### config.mk
export PLATFORM = ihp-sg13g2
export DESIGN_NAME = spi_frame_transmitter_flat
export DESIGN_NICKNAME = d
export VERILOG_FILES = /design/src/rtl/spi_frame_transmitter_if.sv /design/src/rtl/spi_frame_transmitter.sv /design/src/flat_wrapper.sv
export SDC_FILE = /design/constraint.sdc
export NUM_CORES = 1
export LEC_CHECK = 0
export ABC_AREA = 1
export BUFFER_PORTS_ARGS = -buffer_cell sg13g2_buf_4
export CAP_MARGIN = 10
export CELL_PAD_IN_SITES_DETAIL_PLACEMENT = 1
export CELL_PAD_IN_SITES_GLOBAL_PLACEMENT = 1
export CORE_ASPECT_RATIO = 1.75
export CORE_MARGIN = 20
export CORE_UTILIZATION = 45
export CTS_BUF_LIST = sg13g2_buf_16
export DETAILED_ROUTE_END_ITERATION = 8
export PLACE_DENSITY = 0.75
export SYNTH_ARGS = -nofsm -noshare
export SYNTH_HDL_FRONTEND = slang
export SYNTH_SLANG_ARGS = --single-unit
### constraint.sdc
create_clock -name serial_clk -period 1.5 [get_ports serial_clk]
set_input_delay 0.3 -clock serial_clk [delete_from_list [all_inputs] [get_ports serial_clk]]
set_output_delay 0.3 -clock serial_clk [all_outputs]
set_load 0.03 [all_outputs]
### src/rtl/spi_frame_transmitter_if.sv
// Sample-input handshake bundle for spi_frame_transmitter.
// The master is the sample source and the slave is the transmitter.
interface spi_frame_transmitter_if #(
    parameter int DATA_WIDTH = 16
);
    logic [DATA_WIDTH-1:0] in_data;
    logic                  in_valid;
    logic                  in_ready;

    modport master (
        output in_data,
        output in_valid,
        input  in_ready
    );

    modport slave (
        input  in_data,
        input  in_valid,
        output in_ready
    );
endinterface

### src/rtl/spi_frame_transmitter.sv
// SPI master serializer: FIFO-buffered samples, one chip-select frame
// per sample (MSB-first data, zero padding), then an inter-frame gap.
module spi_frame_transmitter #(
    parameter int DATA_WIDTH = 16,
    parameter int FRAME_BITS = 32,
    parameter int FIFO_DEPTH = 4,
    parameter int GAP_CYCLES = 1
) (
    input  logic                          serial_clk,
    input  logic                          reset,
    spi_frame_transmitter_if.slave        in_if,
    output logic                          chip_select,
    output logic                          mosi,
    output logic                          busy,
    output logic                          frame_done,
    output logic [$clog2(FIFO_DEPTH):0]   fifo_count
);
    localparam int AW = $clog2(FIFO_DEPTH);
    localparam int CW = AW + 1;
    localparam int FW = $clog2(FRAME_BITS);
    localparam int GW = $clog2(GAP_CYCLES + 1);

    localparam logic [FW-1:0] LAST_DATA  = FW'(DATA_WIDTH - 1);
    localparam logic [FW-1:0] LAST_FRAME = FW'(FRAME_BITS - 1);
    localparam logic [GW-1:0] LAST_GAP   = GW'(GAP_CYCLES - 1);
    localparam logic [CW-1:0] FULL_CNT   = CW'(FIFO_DEPTH);

    typedef enum logic [1:0] {
        IDLE,
        SHIFT,
        PAD,
        GAP
    } state_t;

    state_t                state_q;
    logic                  cs_q;
    logic                  mosi_q;
    logic                  done_q;
    logic [FW-1:0]         fcnt_q;
    logic [GW-1:0]         gcnt_q;
    logic [DATA_WIDTH-1:0] sh_q;

    logic [DATA_WIDTH-1:0] mem_q [FIFO_DEPTH];
    logic [AW-1:0]         wr_q;
    logic [AW-1:0]         rd_q;
    logic [CW-1:0]         cnt_q;
    logic [CW-1:0]         cnt_d;

    logic                  push;
    logic                  pop;
    logic [DATA_WIDTH-1:0] head;

    assign in_if.in_ready = (cnt_q != FULL_CNT);
    assign push = in_if.in_valid && in_if.in_ready;
    assign head = mem_q[rd_q];

    // A frame may start from IDLE or on the last gap cycle, so
    // back-to-back frames see exactly GAP_CYCLES high cycles.
    assign pop = (cnt_q != '0) &&
                 ((state_q == IDLE) ||
                  ((state_q == GAP) && (gcnt_q == LAST_GAP)));

    always_comb begin
        cnt_d = cnt_q;
        if (push && !pop) begin
            cnt_d = cnt_q + 1'b1;
        end else if (pop && !push) begin
            cnt_d = cnt_q - 1'b1;
        end
    end

    always_ff @(posedge serial_clk) begin
        if (push) begin
            mem_q[wr_q] <= in_if.in_data;
        end
    end

    always_ff @(posedge serial_clk or negedge reset) begin
        if (!reset) begin
            wr_q  <= '0;
            rd_q  <= '0;
            cnt_q <= '0;
        end else begin
            cnt_q <= cnt_d;
            if (push) begin
                wr_q <= wr_q + 1'b1;
            end
            if (pop) begin
                rd_q <= rd_q + 1'b1;
            end
        end
    end

    always_ff @(posedge serial_clk or negedge reset) begin
        if (!reset) begin
            state_q <= IDLE;
            cs_q    <= 1'b1;
            mosi_q  <= 1'b0;
            done_q  <= 1'b0;
            fcnt_q  <= '0;
            gcnt_q  <= '0;
            sh_q    <= '0;
        end else begin
            done_q <= 1'b0;
            if (pop) begin
                state_q <= SHIFT;
                cs_q    <= 1'b0;
                mosi_q  <= head[DATA_WIDTH-1];
                sh_q    <= head;
                fcnt_q  <= '0;
            end else begin
                unique case (state_q)
                    IDLE: begin
                        cs_q   <= 1'b1;
                        mosi_q <= 1'b0;
                    end
                    SHIFT, PAD: begin
                        fcnt_q <= fcnt_q + 1'b1;
                        if (fcnt_q == LAST_FRAME) begin
                            state_q <= GAP;
                            cs_q    <= 1'b1;
                            mosi_q  <= 1'b0;
                            done_q  <= 1'b1;
                            gcnt_q  <= '0;
                        end else if (state_q == SHIFT) begin
                            if (fcnt_q == LAST_DATA) begin
                                state_q <= PAD;
                                mosi_q  <= 1'b0;
                            end else begin
                                mosi_q <= sh_q[DATA_WIDTH-2];
                                sh_q   <= {sh_q[DATA_WIDTH-2:0], 1'b0};
                            end
                        end
                    end
                    GAP: begin
                        if (gcnt_q == LAST_GAP) begin
                            state_q <= IDLE;
                        end else begin
                            gcnt_q <= gcnt_q + 1'b1;
                        end
                    end
                    default: state_q <= IDLE;
                endcase
            end
        end
    end

    assign chip_select = cs_q;
    assign mosi        = mosi_q;
    assign frame_done  = done_q;
    assign busy        = (state_q != IDLE);
    assign fifo_count  = cnt_q;
endmodule

### src/flat_wrapper.sv
// flat-port wrapper written by rule: the top's interface ports become plain ports
module spi_frame_transmitter_flat 
#(
    parameter int DATA_WIDTH = 16,
    parameter int FRAME_BITS = 32,
    parameter int FIFO_DEPTH = 4,
    parameter int GAP_CYCLES = 1
)
  (serial_clk, reset, chip_select, mosi, busy, frame_done, fifo_count, in_if_in_data, in_if_in_valid, in_if_in_ready);
  spi_frame_transmitter_if #(.DATA_WIDTH(DATA_WIDTH)) in_if_i ();
  input  logic serial_clk;
  input  logic reset;
  output logic chip_select;
  output logic mosi;
  output logic busy;
  output logic frame_done;
  output logic [$clog2(FIFO_DEPTH):0] fifo_count;
  input wire logic [$bits(in_if_i.in_data)-1:0] in_if_in_data;
  input wire logic [$bits(in_if_i.in_valid)-1:0] in_if_in_valid;
  output wire logic [$bits(in_if_i.in_ready)-1:0] in_if_in_ready;
  assign in_if_i.in_data = in_if_in_data;
  assign in_if_i.in_valid = in_if_in_valid;
  assign in_if_in_ready = in_if_i.in_ready;
  spi_frame_transmitter #(.DATA_WIDTH(DATA_WIDTH), .FRAME_BITS(FRAME_BITS), .FIFO_DEPTH(FIFO_DEPTH), .GAP_CYCLES(GAP_CYCLES)) u_core (.serial_clk(serial_clk), .reset(reset), .in_if(in_if_i), .chip_select(chip_select), .mosi(mosi), .busy(busy), .frame_done(frame_done), .fifo_count(fifo_count));
endmodule
After elaboration in Yosys (flattened, before gate mapping)

Memory sizes are Yosys's and may differ from the RTL's.
Cells that the tools add are included.

Output and inout port bits: 8
Bits in writable memories: 64
Flip-flop bits (word level): 33
Word-level logic and storage cells: 86
Memories kept: 1

Bitwise logic cells: 2
Reductions and logical operators: 23
Muxes and demuxes: 31
Equality and inequality tests: 13
$add $sub $neg: 6

Memory list:

| memory       | depth | width | read ports | clocked after memory_dff | wr ports | RTL line                    | text |
|---|---|---|---|---|---|---|---|
| u_core.mem_q | 4     | 16    | 1          | 0                        | 1        | spi_frame_transmitter.sv:43 | `logic [DATA_WIDTH-1:0] mem_q [FIFO_DEPTH];` |

Operator list:

| operator            | number |
|---|---|
| $mux 15             | 5 |
| $mux 1              | 13 |
| $mux 2              | 5 |
| $mux 5              | 2 |
| $reduce_bool 2->1   | 5 |
| $reduce_bool 3->1   | 3 |
| $ne 4x1->1 const B  | 2 |
| $reduce_and 4->1    | 2 |
| $mux 3              | 2 |
| $ne 2x1->1 const B  | 3 |
| $ne 3x3->1 const B  | 2 |
| $pmux 1 s2          | 3 |
| $add 5x1->5 const B | 1 |
| $eq 5x4->1 const B  | 1 |
| $eq 5x5->1 const B  | 1 |
| $logic_and 1x1->1   | 5 |
| $add 2x1->2 const B | 2 |
| $eq 2x2->1 const B  | 2 |
| $pmux 2 s2          | 1 |
| $reduce_and 2->1    | 2 |
| $add 3x1->3 const B | 1 |
| $ne 3x1->1 const B  | 1 |
| $reduce_and 3->1    | 1 |
| $sub 3x1->3 const B | 1 |
| 7 further kinds     | 9 |

Logic depth before layout (Yosys ltp)

Gate-level depths: netlist of run 1.

Word-level depth: 7
Depth in mapped cells: 9
Depth with buffers taken out: 7

Worst setup path after synthesis of run 1

No wires, ideal clock.

Kind: reg2reg
Start point: reg u_core.cnt_q[0] (netlist: u_core.fifo_count[0])
End point: mem u_core.mem_q[1][10]
Clock period less this slack: 1203 ps
Data arrival time: 1076 ps
Path slack: 297 ps
Library setup time: 127 ps
Stages on the path, launching flop included: 10
Path buffers: 2
Data required time: 1373 ps
Cells stage by stage: dfrbpq_1 -> nor2_2 -> nand2_1 -> nand2_2 -> inv_2 -> nand3_1 -> buf_4 -> buf_4 -> nand2_1 -> o21ai_1

Longest elaborated chain between the ends: 4

RTL lines:

| what                         | RTL line                    | text |
|---|---|---|
| from (decl)                  | spi_frame_transmitter.sv:46 | `logic [CW-1:0] cnt_q;` |
| from (signal assigned)       | spi_frame_transmitter.sv:84 | `cnt_q <= cnt_d;` |
| $ne 3x3->1                   | spi_frame_transmitter.sv:53 | `assign in_if.in_ready = (cnt_q != FULL_CNT);` |
| named net in_if_in_ready     | flat_wrapper.sv:20          | `output wire logic [$bits(in_if_i.in_ready)-1:0] in_if_in_ready;` |
| $logic_and 1x1->1            | spi_frame_transmitter.sv:54 | `assign push = in_if.in_valid && in_if.in_ready;` |
| $mux 1                       | spi_frame_transmitter.sv:73 | `if (push) begin` |
| $mux 1 (implied by the code) | spi_frame_transmitter.sv:74 | `mem_q[wr_q] <= in_if.in_data;` |
| to (decl)                    | spi_frame_transmitter.sv:43 |  |

The timed path passes the listed nets, and every way through them passes these cells.

Worst setup path after layout of run 1

Start point: reg u_core.cnt_q[0] (netlist: u_core.fifo_count[0])
End point: mem u_core.mem_q[0][3]

Longest elaborated chain between the ends: 4

RTL lines:

| what                         | RTL line |
|---|---|
| $ne 3x3->1                   | spi_frame_transmitter.sv:53 |
| $logic_and 1x1->1            | spi_frame_transmitter.sv:54 |
| $mux 1                       | spi_frame_transmitter.sv:73 |
| $mux 1 (implied by the code) | spi_frame_transmitter.sv:74 |

Every way passes these cells.

==> run summary, run 1 <==
The portion of synthesized area spent on multiplexers is 0%. The tools report the sum of overflow across all layers after global routing as 0. The endpoint class of the critical path was a register. The half-perimeter wire length after detailed placement is 12340 um, and the setup clock skew after layout is 0.003087 ns.

Type of the worst setup path: register to register. For this block, the via count after detailed routing is 3685. The clock passes through at most 2 buffers. The compound-cell area share of the yosys netlist works out to 14.42%. By area the synthesized netlist is led by sg13g2_dfrbpq_1 (56%), sg13g2_o21ai_1 (11%), sg13g2_nand2_1 (9.5%). Post-synth design cell area: 8428 um2. The final reports fail on max-fanout violations. The number of warnings reported in the yosys synthesis log came out at 1. In this run the critical register-to-register path is captured at u_core.mem_q[0][3]$_DFFE_PP_. The H-tree was split into 4 levels. For the via count of the first global-routing pass, the log shows 3985. The synthesized netlist devotes 19.27% of its cell area to simple gates.

Counting every sink on the clock net gives 96. The clock buffer count from CTS was 17. Setup slack on the worst reg-to-reg path comes out at 0.19 ns.

Root buffer cell: sg13g2_buf_16. The first global-routing pass estimated 25960 um of wire. The floorplan step set the die height to 221.0 um. Setup repair after global routing left no endpoint under its margin. The number of rows created at floorplan is 47, and the portion of the clock cycle consumed by the worst path in the final layout is 87.39%. Dividing the synthesized area by the synthesized cell count gives 15.96 um2. The number of max-fanout violations in the final report came out at 1. For this configuration, the core starts out at a cell density of 45.97%. The leakage dissipation is 0.5084 uW. Synthesis produced 528 cells. The hold violation total from the final report is 0, and the number of antenna violations at the first check in global routing is 0. For this run, the total global-route usage over all layers was measured as 7.436%. Compared with the post-synthesis result, the final layout area differs by 19.29%. The required time reported for the critical path endpoint was 1.58 ns. sg13g2_dfrbpq_1 takes more of the synthesized area than any other cell.

In the layout the commonest cells are sg13g2_nand2_1 (110), sg13g2_o21ai_1 (101), sg13g2_dfrbpq_1 (96). The internal power of the cells came out at 7907 uW. From left edge to right edge, the die measures 143.5 um. The share of the Yosys chip area taken by registers is 55.80%. In this run the standard cell core region covers 18330 um2. Data on the critical path arrives at its endpoint at 1.39 ns. The share of total power dissipated in combinational logic is 28.3%. Sequential cells burn 50.2% of the power. 0 antenna diodes ended up in the layout.

After detailed routing, the number of remaining DRC violations is 0. The most frequently used flop master after synthesis is sg13g2_dfrbpq_1. Maximum vdd drop: 9.261 mV.

TritonCTS built the clock tree. At the pin with the least slew margin, the transition time is 0.2644 ns. Share of post-route cells with drive strength above 1: 10.24%. The most critical setup path has its endpoint at u_core.mem_q[0][3]$_DFFE_PP_.

The net switching power figure is 3194 uW, and the number of synthesized register bits is 96. The count of buffers added on input and output ports is 26. Pin placement for this block handled 27 I/O pins. In this run the tightest slew margin relative to its limit is 89.46%. For the number of setup violations in the final report, the log shows 0.

In this run, distinct cell masters in the synthesized netlist total 22. After clock tree synthesis, the repair step resized 0 gates. STA classifies the critical path startpoint as a register.

The worst hold path belongs to the class register to register. The average vias per placed instance was 5.550. The floorplan step defined a die boundary enclosing 31710 um2.

The congestion estimate from routability-driven global placement came to 0.4738. The flow inserted 0 tap cells. Hold repair after CTS inserted 0 buffers. The run finished, with violations left. The logs give 0 for the number of slew-limit violations in the final report and 190 for the detailed router's first-iteration violation count. After clock tree synthesis, the setup repair step added 0 buffers. Of all nets on the critical path, the largest fanout is 8. After routing, the total negative slack on setup checks comes to 0 ns. The latest clock arrival within the worst-skew pair came out at 0.21 ns. The final wirelength came out at 15900 um. The run gives 685 as the post-layout net count. The critical register-to-register path startpoint is u_core.fifo_count[0]$_DFFE_PN0P_. For the finished layout, the period the worst path requires is 1.311 ns.

The worst hold margin is 0.2875 ns. After synthesis, the largest family of logic cells by area is simple AND/OR/NAND/NOR gates. Entering global routing, the biggest net connects 17 pins.

Net switching is 28.77% of the power. The clock network is responsible for 21.5% of the overall power. Dividing total power by cell area gives a power density of 1104 nW/um2. Depth of the worst register-to-register path: 9. The tool flagged a number of max-cap violations equal to 0. Of the total synthesized cell area, the portion taken by XOR and XNOR cells is 1.033%. The first detailed-routing pass ran for 4 iterations. Commonest non-fill, non-tap cell in the layout: sg13g2_nand2_1.

After clock tree synthesis, the clock-pin slew on the worst setup and hold paths is 0.02 ns. Dividing the detail-routed wire length by the instance count gives 23.95 um. The top cell type's share of synthesized area was 55.80%. Launching instance or port of the critical path: u_core.fifo_count[0]$_DFFE_PN0P_. Number of nets with antenna violations after detailed routing: 0. The maximum achievable frequency came out at 762.9 MHz.
-- stage by stage --
step / util, % / setup WS [ns] / total power (uW) / cells / cell area (um2)
floorplan: - / 0.2974 / 7857 / 591 / 8885
global placement: 50.62 / 0.2287 / 8581 / 647 / 9281
detailed placement: 50.62 / 0.1205 / 8751 / 647 / 9281
CTS: 54.82 / 0.1061 / 11200 / 664 / 10050
global route: 54.83 / 0.04216 / 11770 / 664 / 10050
finish: 54.83 / 0.1892 / 11100 / 664 / 10050
-- cell usage after synthesis, types with 6 or more instances --
cell / number
sg13g2_nand2_1: 110
sg13g2_o21ai_1: 101
sg13g2_dfrbpq_1: 96
sg13g2_inv_1: 58
sg13g2_nand3_1: 48
sg13g2_a21oi_1: 33
sg13g2_nand2_2: 13
sg13g2_nor2_1: 13
sg13g2_buf_2: 9
sg13g2_buf_4: 9
sg13g2_buf_8: 9
sg13g2_buf_1: 6
-- layout make-up --
cell class | instances | area (um2)
inverters | 59 | 323.0
flip-flops and latches | 96 | 4703
fillers | 1264 | 8281
multi-input cells | 339 | 2927
clock buffers | 17 | 771.1
repair buffers | 89 | 865.5
tie cells | 64 | 464.5
-- worst min path at each step --
stage | from | to | slack [ns] | cells after the start
floorplan | u_core.fcnt_q[4]$_DFFE_PN0P_ | u_core.fcnt_q[4]$_DFFE_PN0P_ | 0.26 | 2
global placement | u_core.fcnt_q[4]$_DFFE_PN0P_ | u_core.fcnt_q[4]$_DFFE_PN0P_ | 0.28 | 2
detailed placement | u_core.mem_q[3][2]$_DFFE_PP_ | u_core.mem_q[3][2]$_DFFE_PP_ | 0.28 | 2
CTS | reset | u_core.fcnt_q[1]$_DFFE_PN0P_ | 0.29 | 1
global route | reset | u_core.fcnt_q[1]$_DFFE_PN0P_ | 0.29 | 1
finish | u_core.chip_select$_DFFE_PN1P_ | u_core.chip_select$_DFFE_PN1P_ | 0.29 | 2
-- cell families after synthesis --
group | Yosys count
XOR/XNOR | 6
other | 1
buffers and inverters | 92
AO/OA/AOI/OAI | 134
AND/OR/NAND/NOR | 199
flip-flops | 96
-- sequential cells by signal, indices dropped and copies added, names as in the netlist --
signal,count
u_core.mem_q,64
u_core.frame_done,1
u_core.sh_q,15
u_core.wr_q,2
u_core.state_q,2
u_core.fifo_count,3
u_core.fcnt_q,5
u_core.mosi,1
u_core.rd_q,2
u_core.chip_select,1
-- power groups by stage --
stage,logic [uW],registers [uW],clock network [uW]
floorplan,2370,5480,0
global placement,3010,5570,0
detailed placement,3140,5610,0
CTS,3180,5590,2420
global route,3560,5680,2530
finish,3140,5580,2390
-- per-layer routing --
layer	vias up	global-route usage, %	routed length, um	part of all wire, %
Metal3	33	9.575	5660	36
Metal4	0	0	367	2.3
Metal1	2005	-	-	-
Metal5	-	0	0	0
Metal2	1647	21.44	9877	62
-- worst max-delay path, stage by stage, from the launching register on --
cell,delay (ns)
sg13g2_dfrbpq_1,0.22
sg13g2_nor2_2,0.11
sg13g2_nand2_1,0.11
sg13g2_nand2_2,0.09
sg13g2_inv_2,0.07
sg13g2_nand3_1,0.05
sg13g2_buf_1,0.19
sg13g2_buf_1,0.20
sg13g2_nand2_1,0.08
sg13g2_o21ai_1,0.05
Power figures use the tool's default switching activity.
==> run 2: changes to the inputs <==
--- a/config.mk
+++ b/config.mk
@@ -12,10 +12,10 @@
 export CELL_PAD_IN_SITES_GLOBAL_PLACEMENT = 1
 export CORE_ASPECT_RATIO = 1.75
 export CORE_MARGIN = 20
-export CORE_UTILIZATION = 45
+export CORE_UTILIZATION = 50
 export CTS_BUF_LIST = sg13g2_buf_16
 export DETAILED_ROUTE_END_ITERATION = 8
-export PLACE_DENSITY = 0.75
+export PLACE_DENSITY = 0.82
 export SYNTH_ARGS = -nofsm -noshare
 export SYNTH_HDL_FRONTEND = slang
 export SYNTH_SLANG_ARGS = --single-unit
==> run summary, run 2 (synthesis results as in run 1) <==
The critical path in this run is classified as register to register. Setup repair after global routing left no endpoint under its margin. The number of max-fanout violations in the final report was 1 (unchanged). TritonCTS built the clock tree.

The final critical-path required period was 1.348 ns (+0.03706 ns). Relative to the synthesized area, the layout overhead comes to 18.75%. The cell total after placement is 642 (-0.77%). The depth of the worst register-to-register path was 9 (unchanged). The die boundary height was 211.8 um (-4.2%); the number of H-tree levels was 4 (unchanged). The worst setup path is launched from a register.

For the number of top-level design ports, the log shows 27 (unchanged). The flow ran to the end, but the final reports show violations. The run gives 11160 uW (+0.50%) as the overall power of the completed layout. The setup clock skew after layout was 0.007852 ns (+0.004766 ns); the maximum cell stage delay along the critical path was 0.23 ns (about the same). The total negative slack is 0 ns (unchanged). The kind of cell adding the most delay to the critical path was simple AND/OR/NAND/NOR gates. For the number of nets with antenna violations after detailed routing, the log shows 0 (unchanged). The maximum achievable frequency is 741.9 MHz (-2.7%). The power density over cell area was 1115 nW/um2 (+0.96%). In this run the worst setup path begins at u_core.fifo_count[0]$_DFFE_PN0P_. The share of post-route cells with drive strength above 1 is 10.02% (-0.23 points), and the minimum setup slack among reg-to-reg paths is 0.15 ns (-0.04 ns). Latest clock arrival within the worst-skew pair: 0.22 ns (about the same). Average vias per placed instance: 5.850 (+5.4%).

Average wire per cell in the routed design: 24.96 um (+4.2%). The startpoint identified for the worst register-to-register timing path is u_core.fifo_count[0]$_DFFE_PN0P_. The hold violation total from the final report is 0 (unchanged), and the number of setup violations in the final report is 0 (unchanged). The checks that failed: max-fanout violations. Number of slew-limit violations in the final report: 0 (unchanged). The number of tap instances was 0 (unchanged); the post-cts hold buffer count was 0 (unchanged). The run gives 0.1373 ns (+0.01677 ns) as the worst slack at placement. In the layout the commonest cells are sg13g2_nand2_1 (110), sg13g2_o21ai_1 (101), sg13g2_dfrbpq_1 (96). For the post-cts sizing count, the log shows 0 (unchanged). Walking the worst path, the cells encountered are nor2_2 > nand2_1 > nand2_2 > inv_2 > nand3_1 > buf_1 > buf_1 > nand2_1 > o21ai_1. The run gives 3855 (+4.6%) as the total vias in the final route. The largest fanout on the critical path came out at 8 (unchanged). Aggregate global-route resource usage: 8.038% (+0.60 points). In this run the worst setup path terminates at u_core.mem_q[0][4]$_DFFE_PP_.

For the wire length of the first global-routing pass, the log shows 26380 um (+1.6%). The root buffer cell was sg13g2_buf_16. STA classifies the critical path endpoint as a register. The library cell used most frequently in the layout, excluding fill and tap cells, is sg13g2_nand2_1. The logs give 96 (unchanged) for the clock sink count and 680 (-0.73%) for the post-layout net count. Required time reported for the critical path endpoint: 1.57 ns (about the same). The endpoint of the worst-slack reg-to-reg timing path is u_core.mem_q[0][4]$_DFFE_PP_.

The transition time at the pin with the least slew margin was 0.2663 ns (+0.001864 ns); the cell area after layout was 10010 um2 (-0.45%). The logic depth of the worst path, buffers included came out at 9 (unchanged). The count of max-cap constraint violations is 0 (unchanged).

The tools report the maximum buffer depth of the clock tree as 2 (unchanged). The largest registers in the layout are u_core.mem_q: 64 flops, u_core.sh_q: 15 flops, u_core.fcnt_q: 5 flops. The initial core utilization was 51.75% (+5.8 points). The number of flip-flops under the largest register name came out at 64 (unchanged). The first-pass iteration count of the detailed router was 4 (unchanged); the sum of buffers and inverters on the critical path was 3 (unchanged).

The detailed-route DRC error count is 0 (unchanged), and the number of standard cells in the final layout excluding fillers is 659 (-0.75%). The run gives 9.735 mV (+5.1%) as the maximum vdd drop. The clock buffer count from CTS is 17 (unchanged). The sum of overflow across all layers after global routing is 0 (unchanged).

The run gives 0.3814 uW (-25%) as the leakage dissipation. The floorplan die area is 29250 um2 (-7.7%). The layout filler cell count is 1099 (-13%).

For the total cell area at the placement stage, the log shows 9235 um2 (-0.49%). The die width came out at 138.1 um (-3.7%). The logs give 3917 (-1.7%) for the via count of the first global-routing pass and 0.1521 ns (-0.03706 ns) for the worst setup slack after layout. For the number of antenna violations at the first check in global routing, the log shows 0 (unchanged). The tools report the data arrival time of the critical path as 1.42 ns (+0.03 ns). Final wirelength: 16450 um (+3.4%). For the largest net degree at the start of global routing, the log shows 17 (unchanged). Ranked by flip-flop count, first place goes to u_core.mem_q.

Port buffer count: 26 (unchanged). The tools report the total core area as 16290 um2 (-11%). Class of the tightest hold or removal check: register to register. The detailed router's first-iteration violation count is 252 (+33%).

The largest individual stage delay along the critical path comes from the cell sg13g2_dfrbpq_1. The register clock-pin slew on the reported worst setup and hold paths is 0.02 ns (about the same). The portion of the clock cycle consumed by the worst path in the final layout is 89.86% (+2.5 points). The number of rows created at floorplan is 44 (-6.4%), and the max-slew headroom at the worst pin is 89.38% (about the same). The half-perimeter wire length after detailed placement is 12290 um (-0.39%), and the buffer count from post-CTS setup fixing is 0 (unchanged). The logs give 0 (unchanged) for the antenna diode count and 0.4857 (+2.5%) for the final weighted congestion in routability-driven placement.
==> run 2: final cells by class <==
cell class              count  area (um2)  share of cell area [%]
flip-flops and latches     96        4703                   46.99
multi-input cells         339        2927                   29.24
repair buffers             84       820.1                   8.194
clock buffers              17       771.1                   7.705
tie cells                  64       464.5                   4.641
inverters                  59       323.0                   3.227
==> run 2: metal layers <==
layer / wire length (um) / track usage [%] / share of wire (%) / vias to the layer above
Metal1: - / - / - / 2002
Metal2: 10140 / 24.45 / 62 / 1761
Metal3: 5736 / 9.661 / 35 / 92
Metal4: 574 / 0 / 3.5 / 0
Metal5: 0 / 0 / 0 / -
==> run 2: worst min-delay path: stages (launching register included) <==
cell	delay [ns]
sg13g2_dfrbpq_1	0.17
sg13g2_nand2_1	0.04
sg13g2_nand2_1	0.04
==> run 2: worst min path at each step <==
stage,start,end,slack (ns),cells past startpoint
finish,u_core.chip_select$_DFFE_PN1P_,u_core.chip_select$_DFFE_PN1P_,0.28,2
global route,reset,u_core.state_q[1]$_DFFE_PN0P_,0.28,1
CTS,reset,u_core.state_q[1]$_DFFE_PN0P_,0.29,1
detailed placement,u_core.sh_q[0]$_DFFE_PN0P_,u_core.sh_q[0]$_DFFE_PN0P_,0.28,2
global placement,u_core.sh_q[0]$_DFFE_PN0P_,u_core.sh_q[0]$_DFFE_PN0P_,0.28,2
floorplan,u_core.fcnt_q[4]$_DFFE_PN0P_,u_core.fcnt_q[4]$_DFFE_PN0P_,0.26,2
==> run 2: metrics by stage <==
stage / hold WS [ns] / util [%]
finish: 0.2829 / 61.45
global route: 0.2806 / 61.45
CTS: 0.2886 / 61.44
detailed placement: 0.2793 / 56.71
global placement: 0.2755 / 56.71
floorplan: 0.2646 / -
==> run 2: power by group <==
| group | switching (uW) | total [uW] | internal [uW] |
|---|---|---|---|
| Clock | 746 | 2380 | 1630 |
| Combinational | 2040 | 3170 | 1130 |
| Sequential | 480 | 5610 | 5130 |
==> run 3: changes to the inputs <==
==> constraint.sdc (replaced) <==
create_clock -name serial_clk -period 1.5 [get_ports serial_clk]
set_input_delay 0.375 -clock serial_clk [delete_from_list [all_inputs] [get_ports serial_clk]]
set_output_delay 0.375 -clock serial_clk [all_outputs]
set_load 0.03 [all_outputs]
==> run summary, run 3 (synthesis results as in run 1) <==
The run finished, with violations left. The final reports fail on max-fanout violations. Average vias per placed instance: 5.813 (-0.62%). The largest registers in the layout are u_core.mem_q: 64 flops, u_core.sh_q: 15 flops, u_core.fcnt_q: 5 flops. The tools report the detailed-route DRC error count as 0 (unchanged). More flip-flops sit in one register than any other, and that register is u_core.mem_q.

The logs give 90.39% (+1.0 points) for the max-slew headroom at the worst pin and 15890 um (-3.4%) for the final wirelength. The floorplan die area came out at 29250 um2 (unchanged). The port buffer count works out to 26 (unchanged). The class of the tightest hold or removal check was register to register. For the maximum vdd drop, the log shows 17.52 mV (+80%).

Final weighted congestion in routability-driven placement: 0.4872 (+0.31%). The average wire per cell in the routed design is 24.30 um (-2.6%). The die boundary height was 211.8 um (unchanged).

Sort of element at the start of the critical path: a register. The worst register-to-register path ends at u_core.mem_q[2][15]$_DFFE_PP_. For the total core area, the log shows 16290 um2 (unchanged). The number of slew-limit violations in the final report is 0 (unchanged), and the total negative slack is 0 ns (unchanged). The setup path with the least slack is of type register to register.

The number of antenna violations at the first check in global routing came out at 0 (unchanged). The largest fanout on the critical path is 7 (-1). The endpoint with the worst hold slack was u_core.mem_q[1][5]$_DFFE_PP_. The number of cells on the worst hold path is 2 (unchanged), and the final critical-path required period is 1.351 ns (+0.003502 ns).

The data arrival time of the critical path is 1.43 ns (about the same), and the number of H-tree levels is 4 (unchanged). The run gives 0 (unchanged) as the number of nets with antenna violations after detailed routing. For the antenna diode count, the log shows 0 (unchanged). The portion of the clock cycle consumed by the worst path in the final layout is 90.09% (+0.23 points), and the number of tap instances is 0 (unchanged). For the wire length of the first global-routing pass, the log shows 25900 um (-1.8%).

Leaving out fill and tap cells, the most frequent cell in the layout is sg13g2_nand2_1. The area added between synthesis and finish works out to 18.43%. The latest clock arrival within the worst-skew pair is 0.22 ns (about the same).

The run gives 1 (unchanged) as the number of max-fanout violations in the final report. The required time reported for the critical path endpoint was 1.58 ns (about the same); the worst slack at placement was 0.1476 ns (+0.01036 ns). TritonCTS built the clock tree. The logs give 0 (unchanged) for the sum of overflow across all layers after global routing and 0.3827 uW (+0.34%) for the leakage dissipation.

The buffer count from post-CTS setup fixing was 0 (unchanged); the share of post-route cells with drive strength above 1 was 10.40% (+0.38 points). The run gives 1092 (-0.64%) as the layout filler cell count. For the post-cts sizing count, the log shows 0 (unchanged). The run gives 0 (unchanged) as the count of max-cap constraint violations. The logs give 17 (unchanged) for the largest net degree at the start of global routing and 4 (unchanged) for the first-pass iteration count of the detailed router. The via count of the first global-routing pass is 3972 (+1.4%). The run gives 17 (unchanged) as the clock buffer count from CTS.

The run gives 209 (-17%) as the detailed router's first-iteration violation count. Leaving out fill and tap cells, the most frequent cells in the layout are sg13g2_nand2_1 (110), sg13g2_o21ai_1 (101), sg13g2_dfrbpq_1 (96). Depth of the worst register-to-register path: 9 (unchanged).

In this run the most critical hold path is launched from u_core.mem_q[1][5]$_DFFE_PP_. The tools report the setup clock skew after layout as 0.01183 ns (+0.003973 ns). The total vias in the final route is 3802 (-1.4%). Number of setup violations in the final report: 0 (unchanged). The aggregate global-route resource usage was 7.825% (-0.21 points); the register clock-pin slew on the reported worst setup and hold paths was 0.03 ns (about the same). Number of top-level design ports: 27 (unchanged).

The transition time at the pin with the least slew margin was 0.2409 ns (-0.02539 ns). The endpoint class of the critical path was a register. The run gives 675 (-0.74%) as the post-layout net count.

The maximum buffer depth of the clock tree is 2 (unchanged). The die width was 138.1 um (unchanged); the initial core utilization was 51.75% (unchanged). The minimum setup slack among reg-to-reg paths is 0.15 ns (about the same), and the post-cts hold buffer count is 0 (unchanged). The number of rows created at floorplan was 44 (unchanged); the worst setup slack after layout was 0.1486 ns (-0.003502 ns).

The clock sink count is 96 (unchanged), and the power density over cell area is 1110 nW/um2 (-0.42%). In this run the critical register-to-register path is launched from u_core.fifo_count[0]$_DFFE_PN0P_. For the maximum achievable frequency, the log shows 740.0 MHz (-0.26%).

The half-perimeter wire length after detailed placement is 12010 um (-2.2%), and the number of flip-flops under the largest register name is 64 (unchanged). The tools report the hold violation total from the final report as 0 (unchanged). The root buffer cell was sg13g2_buf_16.

Setup repair after global routing left no endpoint under its margin.
run 3: changes by cell type in the layout (fill, tap and decap cells not counted), sizes merged:
cell | previous run | this run
buf | 101 | 96
run 3: how the worst max path moves through the flow:
| stage | start | end | slack, ns | depth (start not counted) |
|---|---|---|---|---|
| after global placement | in_if_in_valid | u_core.mem_q[2][6]$_DFFE_PP_ | 0.22 | 7 |
| final | u_core.fifo_count[0]$_DFFE_PN0P_ | u_core.mem_q[2][15]$_DFFE_PP_ | 0.15 | 9 |
| after global routing | u_core.fifo_count[0]$_DFFE_PN0P_ | u_core.mem_q[2][15]$_DFFE_PP_ | 0.02 | 9 |
| after floorplan | u_core.fifo_count[0]$_DFFE_PN0P_ | u_core.mem_q[1][10]$_DFFE_PP_ | 0.30 | 9 |
| after detailed placement | in_if_in_valid | u_core.mem_q[2][6]$_DFFE_PP_ | 0.15 | 7 |
| after CTS | u_core.fifo_count[0]$_DFFE_PN0P_ | u_core.mem_q[2][15]$_DFFE_PP_ | 0.14 | 9 |
run 3: per-layer routing:
layer,global-route usage [%],wire length [um],share of wire (%)
Metal2,23.54,9722,61
Metal3,9.518,5625,35
Metal4,0.1113,546,3.4
Metal5,0,0,0
run 3: worst max-delay path, cell delays in order, from the launching register on:
cell             delay (ns)
sg13g2_dfrbpq_1        0.22
sg13g2_nor2_2          0.11
sg13g2_nand2_1         0.10
sg13g2_nand2_2         0.09
sg13g2_inv_2           0.08
sg13g2_nand3_1         0.05
sg13g2_buf_1           0.20
sg13g2_buf_1           0.21
sg13g2_nand2_1         0.10
sg13g2_o21ai_1         0.05
run 3: where the power goes:
group	internal, uW	switching (uW)
logic	1110	2000
clock network	1630	741
registers	5130	475
run 3: final cells by class:
cell class | count | area, um2 | share of cell area [%]
sequential | 96 | 4703 | 47.12
inverter | 59 | 323.0 | 3.236
clock buffer | 17 | 771.1 | 7.726
multi-input combinational | 339 | 2927 | 29.32
tie | 64 | 464.5 | 4.654
timing repair buffer | 79 | 792.9 | 7.944
run 3: metrics by stage:
| stage | instances | area, um2 | hold WS [ns] | utilization (%) | power, uW |
|---|---|---|---|---|---|
| 2_1_floorplan | 591 | 8885 | 0.2646 | - | 7857 |
| 3_3_place_gp | 637 | 9210 | 0.2748 | 56.55 | 8482 |
| 3_5_place_dp | 637 | 9210 | 0.2819 | 56.55 | 8693 |
| 4_1_cts | 654 | 9981 | 0.2898 | 61.29 | 11140 |
| 5_1_grt | 654 | 9981 | 0.3050 | 61.29 | 11700 |
| 6_report | 654 | 9981 | 0.2886 | 61.29 | 11080 |
